**src/rtl/instr_fetch_unit.sv**
```systemverilog
// ---------------------------------------------------------------------------
// instr_fetch_unit
//
// Fetch stage in front of a synchronous instruction ROM. It drives the ROM
// byte address, captures the word returned one cycle later and pairs it with
// the PC it was fetched from. It then hands {pc, instr} to decode over a
// valid/ready interface. One request may be in flight, and responses land in
// a 2-entry FIFO. This sustains one instruction per cycle while tolerating
// back-pressure. A redirect flushes everything and restarts at a new PC.
//
// Parameters
//   ROM_ADDR_W      byte-address width of the ROM port
//   RESET_PC        first PC fetched after reset (word aligned)
//
// Ports
//   clk             clock
//   reset_n         synchronous, active-low reset
//   rom_addr        byte address to ROM (ROM registers it on posedge clk)
//   rom_data        ROM word for the address presented in the previous cycle
//   fetch_en        permits new fetches; low only stalls issue
//   redirect_valid  one-cycle pulse: flush and restart fetch at redirect_pc
//   redirect_pc     redirect target; bits [1:0] are forced to zero
//   out_valid       out_instr/out_pc hold a valid instruction
//   out_ready       decode accepts the instruction this cycle
//   out_instr       instruction word (FIFO head)
//   out_pc          byte PC of out_instr (FIFO head)
// ---------------------------------------------------------------------------
module instr_fetch_unit #(
   parameter int          ROM_ADDR_W = 16,
   parameter logic [31:0] RESET_PC   = 32'h0000_0000
) (
   input  logic                  clk,
   input  logic                  reset_n,
   output logic [ROM_ADDR_W-1:0] rom_addr,
   input  logic [31:0]           rom_data,
   input  logic                  fetch_en,
   input  logic                  redirect_valid,
   input  logic [31:0]           redirect_pc,
   output logic                  out_valid,
   input  logic                  out_ready,
   output logic [31:0]           out_instr,
   output logic [31:0]           out_pc
);

   // Fetch state
   logic [31:0] fetch_pc_reg;
   logic [31:0] fetch_pc_next;
   logic        inflight_reg;
   logic [31:0] issued_pc_reg;

   // Response FIFO: slot 0 is always the head, so the outputs come
   // straight from registers and stay put while decode stalls.
   logic [31:0] fifo_pc_reg    [2];
   logic [31:0] fifo_instr_reg [2];
   logic [1:0]  count_reg;

   logic [31:0] redirect_pc_aligned;
   logic [31:0] addr_full;
   logic [2:0]  occupancy;
   logic        pop;
   logic        push;
   logic        issue;
   logic        start_request;

   assign redirect_pc_aligned = redirect_pc & 32'hFFFF_FFFC;

   // The handshake in a redirect cycle is void because decode is flushing
   // too. Masking valid keeps the pop from disturbing the flush.
   assign out_valid = (count_reg != 2'd0) & ~redirect_valid;
   assign out_pc    = fifo_pc_reg[0];
   assign out_instr = fifo_instr_reg[0];

   assign pop  = out_valid & out_ready;
   // The response to a request issued before a redirect is dropped.
   assign push = inflight_reg & ~redirect_valid;

   // Buffered entries plus the pending response. A pop in the same cycle
   // frees a slot for the response that this cycle's issue will return.
   // The sum never exceeds 2, so the FIFO cannot overflow.
   assign occupancy = {1'b0, count_reg} + {2'b00, inflight_reg};
   assign issue     = fetch_en & ~redirect_valid & ((occupancy < 3'd2) | pop);

   // A redirect with fetch_en high fetches the target in the same cycle.
   assign start_request = issue | (redirect_valid & fetch_en);

   // The ROM always reads rom_addr. Cycles that do not issue simply ignore
   // the returned word.
   always_comb begin
      addr_full = fetch_pc_reg;
      if (!reset_n) begin
         addr_full = RESET_PC;
      end else if (redirect_valid) begin
         addr_full = redirect_pc_aligned;
      end
      rom_addr = addr_full[ROM_ADDR_W-1:0];
   end

   always_comb begin
      fetch_pc_next = fetch_pc_reg;
      if (redirect_valid) begin
         fetch_pc_next = fetch_en ? (redirect_pc_aligned + 32'd4) : redirect_pc_aligned;
      end else if (issue) begin
         fetch_pc_next = fetch_pc_reg + 32'd4;   // wraps naturally at 2^32
      end
   end

   always_ff @(posedge clk) begin
      if (!reset_n) begin
         fetch_pc_reg      <= RESET_PC;
         inflight_reg      <= 1'b0;
         issued_pc_reg     <= 32'd0;
         count_reg         <= 2'd0;
         fifo_pc_reg[0]    <= 32'd0;
         fifo_pc_reg[1]    <= 32'd0;
         fifo_instr_reg[0] <= 32'd0;
         fifo_instr_reg[1] <= 32'd0;
      end else begin
         fetch_pc_reg <= fetch_pc_next;
         inflight_reg <= start_request;
         if (start_request) begin
            issued_pc_reg <= redirect_valid ? redirect_pc_aligned : fetch_pc_reg;
         end

         if (redirect_valid) begin
            count_reg <= 2'd0;
         end else begin
            unique case ({push, pop})
               2'b10: begin
                  if (count_reg == 2'd0) begin
                     fifo_pc_reg[0]    <= issued_pc_reg;
                     fifo_instr_reg[0] <= rom_data;
                  end else begin
                     fifo_pc_reg[1]    <= issued_pc_reg;
                     fifo_instr_reg[1] <= rom_data;
                  end
                  count_reg <= count_reg + 2'd1;
               end
               2'b01: begin
                  fifo_pc_reg[0]    <= fifo_pc_reg[1];
                  fifo_instr_reg[0] <= fifo_instr_reg[1];
                  count_reg         <= count_reg - 2'd1;
               end
               2'b11: begin
                  // Count stays the same. The new entry goes behind
                  // whatever remains after the pop.
                  if (count_reg == 2'd1) begin
                     fifo_pc_reg[0]    <= issued_pc_reg;
                     fifo_instr_reg[0] <= rom_data;
                  end else begin
                     fifo_pc_reg[0]    <= fifo_pc_reg[1];
                     fifo_instr_reg[0] <= fifo_instr_reg[1];
                     fifo_pc_reg[1]    <= issued_pc_reg;
                     fifo_instr_reg[1] <= rom_data;
                  end
               end
               default: ;
            endcase
         end
      end
   end

endmodule

```
**config.mk**
```make
export PLATFORM = asap7
export DESIGN_NAME = instr_fetch_unit
export DESIGN_NICKNAME = d
export VERILOG_FILES = /design/src/rtl/instr_fetch_unit.sv
export SDC_FILE = /design/constraint.sdc
export NUM_CORES = 1
export LEC_CHECK = 0
export ABC_AREA = 0
export ABC_CLOCK_PERIOD_IN_PS = 279
export BUFFER_PORTS_ARGS = -buffer_cell BUFx4_ASAP7_75t_R
export CAP_MARGIN = 20
export CORE_MARGIN = 3
export CORE_UTILIZATION = 40
export CORNER = BC
export CTS_CLUSTER_DIAMETER = 15
export DETAILED_ROUTE_END_ITERATION = 16
export PLACE_DENSITY = 0.58
export SYNTH_ARGS = -nofsm -noshare
export SYNTH_HDL_FRONTEND = slang
export SYNTH_SLANG_ARGS = --single-unit
```
**constraint.sdc**
```tcl
# times in ps, capacitances in fF
create_clock -name clk -period 279 [get_ports clk]
set_input_delay 83.7 -clock clk [delete_from_list [all_inputs] [get_ports clk]]
set_output_delay 83.7 -clock clk [all_outputs]
set_load 5 [all_outputs]
```
**After elaboration in Yosys (flattened, before gate mapping)**

Memory sizes are Yosys's and may differ from the RTL's.
Cells that the tools add are included.

- $add $sub $neg: 5
- Multipliers: 0
- Div/mod/pow operators: 0
- Magnitude comparators: 1
- Eq/ne operators: 4
- Shifts and indexed selects: 0
- Multiplexer cells: 43
- Bitwise gates (word level): 22
- Reduce and logical (&&, ||, !) cells: 5

Operator list:

| cell | count |
|---|---|
| $mux W32 | 16 |
| $add A32 B3 Y32 const B | 2 |
| $mux W1 | 25 |
| $mux W16 | 1 |
| $or A1 B1 Y1 | 14 |
| $and A1 B1 Y1 | 6 |
| $reduce_bool A2 Y1 | 3 |
| $eq A2 B1 Y1 const B | 2 |
| $eq A2 B2 Y1 const B | 2 |
| $pmux W2 S2 | 1 |
| $add A2 B1 Y3 | 1 |
| $lt A3 B2 Y1 const B | 1 |
| $add A2 B1 Y2 const B | 1 |
| $logic_not A2 Y1 | 1 |
| $not A1 Y1 | 2 |
| $reduce_or A2 Y1 | 1 |
| $sub A2 B1 Y2 const B | 1 |

- Register bits: 67
- Latch bits: 0
- RAM bits: 128
- Bits in read-only memories: 0
- Bits of input ports: 69
- Logic and storage cells: 86
- Memories kept: 2

Memories:

| memory | words | width | read ports | clocked after memory_dff | write ports | line | RTL |
|---|---|---|---|---|---|---|---|
| fifo_instr_reg | 2 | 32 | 2 | 0 | 2 | 54 | `logic [31:0] fifo_instr_reg [2];` |
| fifo_pc_reg | 2 | 32 | 2 | 0 | 2 | 53 | `logic [31:0] fifo_pc_reg [2];` |

**Depth between registers and ports, before layout**

Gate-level depths: netlist (run 1).

- Word-level depth: 12
- Depth in mapped cells: 8
- Mapped depth without buffers: 5

**Worst setup path after synthesis (run 1)**

No wires, ideal clock.

- Kind: input -> output
- Start: input redirect_valid
- End: output out_valid
- Arrival time: 191.0 ps
- Path slack: 4.2 ps
- Stages: 5
- Path buffers: 3
- Path through: BUFx2 INVx2 BUFx2 BUFx2 OA21x2

- Word-level cells in the longest chain between the ends: 2

Ends and longest elaborated chain:

| element | line | RTL |
|---|---|---|
| start: declaration | 37 | `input logic redirect_valid,` |
| $not A1 Y1 | 69 | `assign out_valid = (count_reg != 2'd0) & ~redirect_valid;` |
| $and A1 B1 Y1 | 69 |  |
| end: declaration | 39 | `output logic out_valid,` |

Every way passes these cells.

**Final worst setup path (run 1)**

- Start: input redirect_valid
- End: output rom_addr[8]

- Word-level cells in the longest chain between the ends: 2

Ends and longest elaborated chain:

| element | line | RTL |
|---|---|---|
| $mux W32 | 92 | `end else if (redirect_valid) begin` |
| $mux W16 | 90 | `if (!reset_n) begin` |
| end: declaration | 34 | `output logic [ROM_ADDR_W-1:0] rom_addr,` |

Every way passes these cells.

==> reports/metrics.cfg, run 1 <==
[timing]
max_slew_margin_pct=74.63
fin_worst_skew_ps=5.064
timing.fmax_ghz=3.618
worst_pin_slew_ps=81.17
hold_violations=0
maxSlewViolCount=0
fin_crit_ps=276.4
fin_crit_sh_pct=99.08
setup_viol=0
hold_slack_ps=36.98
fin_ws_ps=2.575
setup_tns_ps=0

[clock_network]
cts_tree=built
clock_latency_ps=66
cts_hold_buf=0
cts_max_path_buffers=2
numCtsBuffers=17
clk_pin_slew_ps=15
cts.sinks=190
cts_max_level=4
root_buffer=BUFx4

[worst_setup_path]
crit_arrival_ps=193
criticalPathCategory=in -> out
end_kind=output pin
cp-start-kind=primary input
cp.required_ps=195
r2r_slack_ps=43
reg2reg_depth=5
cp_max_fo=11

[placed_design]
place_ws_ps=-6.427
gp_congestion=0.5469
placedCellCount=1315
portBuffers=145
dpl.hpwl_um=2547

[drt]
drtIter0Drc=287
viasPerCell=7.561
dr_total_vias=10300
drc=0
wl_per_cell_um=2.587
drt-total-wl_um=3523
drtPass1Iterations=4
ant_nets=0

[cells_and_area]
fill_cells=1842
largest_register_ffs=64
fin_cells=1362
diodes=0
final-seq-area_um2=55.43
areaGrowthSynthToFinish_pct=14.66
multi_input_area_um2=69.58
final_nets=1280
layout-drive-gt1-share_pct=43.38

[die]
die-area_um2=626.2
rows=69
initial_core_util_pct=41.00
die_y_um=25.02
core_um2=353.1
die_w_um=25.02
ios=150

[synthesis]
yosys_warnings=1
synth_common_cells=DFFHQNx1 (190), INVx1 (187), BUFx2 (145), OA21x2 (81)
ys_seq_area_share_pct=38.27
syn_area_um2=144.8
synth_cells=1128
avgSynthCellArea_um2=0.1283
async_flop_share_pct=0
synthTopCellsByArea=DFFHQNx1 (38%), AO222x2 (7.6%), BUFx2 (7.3%), AO22x1 (5.7%), OA21x2 (5.7%)
yosys.area.top_type=DFFHQNx1
ys.flop_type=DFFHQNx1
ys_seq_elements=190
synthDistinctLibCells=39
synth.most_common_cell=DFFHQNx1
synth_top_area_share_pct=38.27

[power_and_ir_drop]
p_leak_uw=0.1005
power_density_nw_per_um2=15560
ir_drop_mv=6.085
power_uw=2583

[status]
outcome=complete, no violations

[grt]
grt.overflow.total=0
grt_pass1_wl_um=5246
grt_max_degree=64
track_usage_pct=6.648
grt_pass1_vias=9034

[worst_hold_path]
whs_path_depth=2
hold_path.class=in -> reg

[job]
cap_violations=0

[final timing paths]
path                                  startpoint                     to
worst min register to register  issued_pc_reg[1]       issued_pc_reg[1]
worst min-delay path                rom_data[29]  fifo_instr_reg[0][61]
worst max register to register   fetch_pc_reg[3]       fetch_pc_reg[31]
worst max-delay path              redirect_valid            rom_addr[8]
[metrics by stage]
step / area, um^2 / utilization, %
2_1_floorplan: 144.8 / -
3_3_place_gp: 158.3 / 44.82
3_5_place_dp: 158.3 / 44.82
4_1_cts: 165.2 / 46.78
5_1_grt: 166.0 / 47.01
6_report: 166.0 / 47.01
[cells by family after synthesis]
family | Yosys count | share of synthesized area, %
flip-flops | 190 | 38.27
AO/OA/AOI/OAI | 344 | 30.16
AND/OR/NAND/NOR | 222 | 14.62
other | 1 | 0.03021
XOR/XNOR | 29 | 3.223
buffers and inverters | 342 | 13.69
[cell usage in the layout, fill, tap and decap left out, types with 6 or more instances in the layout]
cell type | synthesis | final
OR4x2 | 6 | 6
BUFx6f | 3 | 18
BUFx4 | 1 | 146
OAI21x1 | 11 | 11
AO222x2 | 63 | 63
INVx1 | 187 | 187
AOI21x1 | 16 | 16
AND2x2 | 40 | 40
BUFx3 | 4 | 51
XOR2x2 | 11 | 11
AND4x1 | 24 | 24
AO221x1 | 7 | 7
AO22x1 | 63 | 63
OR3x1 | 14 | 14
OR4x1 | 7 | 7
XNOR2x2 | 17 | 17
OA211x2 | 48 | 48
NOR2x1 | 23 | 23
OR5x1 | 8 | 8
AND5x1 | 12 | 12
AND3x1 | 28 | 28
NAND2x1 | 48 | 47
DFFHQNx1 | 190 | 188
OA21x2 | 81 | 81
BUFx10 | 0 | 16
AO21x1 | 40 | 39
[metal layers]
metal / GRT usage, % / routed length [um]
M2: 16.10 / 1499
M3: 11.66 / 1517
M4: 2.859 / 379
M5: 1.935 / 126
M6: 0 / 0
M7: 0 / 0
[critical path, stage by stage]
cell	delay, ps
BUFx4f	15
BUFx12f	18
AND2x2	16
AO21x1	18
AND2x2	15
BUFx4	22
[timing repair]
item                       CTS  global route
setup endpoints to repair    8             6
pin swaps                    0             0
gates resized for setup      4             1
gates cloned                 1             0
setup buffers                5             9
[cell type report]
cell class | count | share of cell area, %
clock buffer | 24 | 3.118
timing repair buffer | 217 | 13.57
sequential | 190 | 33.39
tie | 2 | 0.05270
tap | 138 | 2.424
clock inverter | 8 | 0.5621
inverter | 188 | 4.963
multi-input combinational | 595 | 41.91
[power breakdown]
group          switching (uW)  total [uW]  internal (uW)
clock network             410         952            542
logic                     250         509            259
registers                32.6        1120           1090
total                     693        2580           1890
(Power assumes the default switching activity.)
==> inputs of run 2 (changes only) <==
--- a/config.mk
+++ b/config.mk
@@ -15,6 +15,7 @@
 export CTS_CLUSTER_DIAMETER = 15
 export DETAILED_ROUTE_END_ITERATION = 16
 export PLACE_DENSITY = 0.58
+export REMOVE_ABC_BUFFERS = 1
 export SYNTH_ARGS = -nofsm -noshare
 export SYNTH_HDL_FRONTEND = slang
 export SYNTH_SLANG_ARGS = --single-unit
==> reports/metrics.cfg, run 2 (synthesized netlist as in run 1, its figures left out) <==
[drt]
m3_length_um=1619
wl_m2_um=1508
dr_total_vias=10610
drc=0
viasPerCell=7.697
ant_nets=0
wl_per_cell_um=2.682
drtPass1Iterations=4
drt-total-wl_um=3696
wl_m4_um=346
drtIter0Drc=246

[job]
cap_violations=0

[cells_and_area]
finish.instance_area_um2=167.7
final_nets=1296
mostFrequentLayoutCell=DFFHQNx1
layout_common_cells=DFFHQNx1 (188), INVx1 (187), BUFx4 (146), OA21x2 (81)
fin_util_pct=47.50
fin_cells=1378
diodes=0
final-seq-area_um2=55.43
multi_input_area_um2=69.58
areaGrowthSynthToFinish_pct=15.86
fill_cells=1862
layout-drive-gt1-share_pct=44.11
largest_register_ffs=64

[timing]
worst_pin_slew_ps=169.1
fin_ws_ps=4.414
fin_crit_sh_pct=98.42
fin_worst_skew_ps=5.863
maxSlewViolCount=0
hold_violations=0
max_slew_margin_pct=47.14
timing.fmax_ghz=3.642
fin_crit_ps=274.6
setup_viol=0
rsz0062_at_grt=false

[placed_design]
gp_congestion=0.5925
placedCellCount=1338
dpl.hpwl_um=2708
place_area_um2=160.4
portBuffers=145
place_ws_ps=-6.895

[worst_setup_path]
r2r-end=fetch_pc_reg[31]
slowest_delay_ps=21
worstReg2RegStart=fetch_pc_reg[6]
critPathSlowestCell=BUFx4
critPathMostFrequentCell=AND2x2
criticalPathCategory=in -> out
cp_max_fo=7
cp.required_ps=195
cp-start-kind=primary input
crit_arrival_ps=191
reg2reg_depth=5
crit_start=redirect_valid
cp_cell_sequence=BUFx4f, BUFx12f, AND2x2, AO21x1, AND2x2, BUFx4
r2r_slack_ps=34
end_kind=output pin

[grt]
grt.overflow.total=0
grt_pass1_wl_um=5455
grt_pass1_vias=9404
track_usage_pct=6.915
grt_max_degree=64

[power_and_ir_drop]
power_density_nw_per_um2=15330
ir_drop_mv=7.701
p_leak_uw=0.1019

[worst_hold_path]
whs_path_depth=2
hold_path.class=in -> reg
holdPathEnd=fifo_instr_reg[0][43]
worst_hold_startpoint=rom_data[11]

[clock_network]
clk_pin_slew_ps=14
cts.sinks=190
cts_tree=built
cts_max_path_buffers=2
root_buffer=BUFx4
numCtsBuffers=17
clock_latency_ps=65
cts_max_level=4

[die]
die-area_um2=626.2
ios=150
die_w_um=25.02
core_um2=353.1
die_y_um=25.02
initial_core_util_pct=41.00
rows=69

[status]
outcome=complete, no violations

[run 2: cell count changes in the layout (fill, tap and decap cells not counted)]
cell and delta:
BUFx3 +12, BUFx2 +1, INVx6 +3, BUFx12 -2, INVx5 -1, CKINVDCx5p33 +1
BUFx6f +4, INVx8 +1, INVx3 -3
[run 2: how the worst max path moves through the flow]
| stage | to | slack [ps] | depth (start not counted) |
|---|---|---|---|
| 2_1_floorplan | fifo_instr_reg[0][0] | -158 | 5 |
| 3_3_place_gp | fifo_pc_reg[0][25] | -6 | 8 |
| 3_5_place_dp | fifo_pc_reg[0][25] | -7 | 8 |
| 4_1_cts | rom_addr[8] | 4 | 4 |
| 5_1_grt | rom_addr[14] | 0.1 | 5 |
| 6_report | rom_addr[2] | 4 | 6 |
[run 2: report_power, final]
| group | total [uW] | switching, uW | internal [uW] |
|---|---|---|---|
| clock network | 938 | 431 | 507 |
| logic | 511 | 249 | 262 |
| registers | 1120 | 32.6 | 1090 |
[run 2: timing repair]
action,CTS,global route
cloned,1,0
hold buffers,0,0
setup endpoints to repair,8,5
resized for setup,6,1
setup buffers,2,5
[run 2: worst max-delay path, delay by kind of cell]
| family | cells | cell delay [ps] |
|---|---|---|
| buffers and inverters | 3 | 54 |
| AOI/OAI and AO/OA | 1 | 18 |
| and+or+nand+nor | 2 | 30 |
[run 2: area by class of cell]
class | count | area share [%]
multi-input combinational | 595 | 41.48
sequential | 190 | 33.05
timing repair buffer | 233 | 14.40
inverter | 188 | 4.911
clock buffer | 23 | 2.851
tap | 138 | 2.399
clock inverter | 9 | 0.8519
tie | 2 | 0.05216
[run 2: through the flow]
stage          hold WS, ps  power [uW]  TNS [ps]
2_1_floorplan        40.90        1467    -12466
3_3_place_gp         42.30        1663    -133.5
3_5_place_dp         42.53        1664    -186.0
4_1_cts              32.96        2589         0
5_1_grt              32.52        2638         0
6_report             37.47        2571         0
[run 2: routing by layer]
metal | GRT usage (%) | vias to the layer above | part of all wire [%]
M1 | - | 4111 | -
M5 | 2.795 | 2 | 6.0
M7 | 0 | - | 0
M2 | 16.01 | 5798 | 41
M6 | 0 | 0 | 0
M3 | 12.61 | 590 | 44
M4 | 2.407 | 106 | 9.4
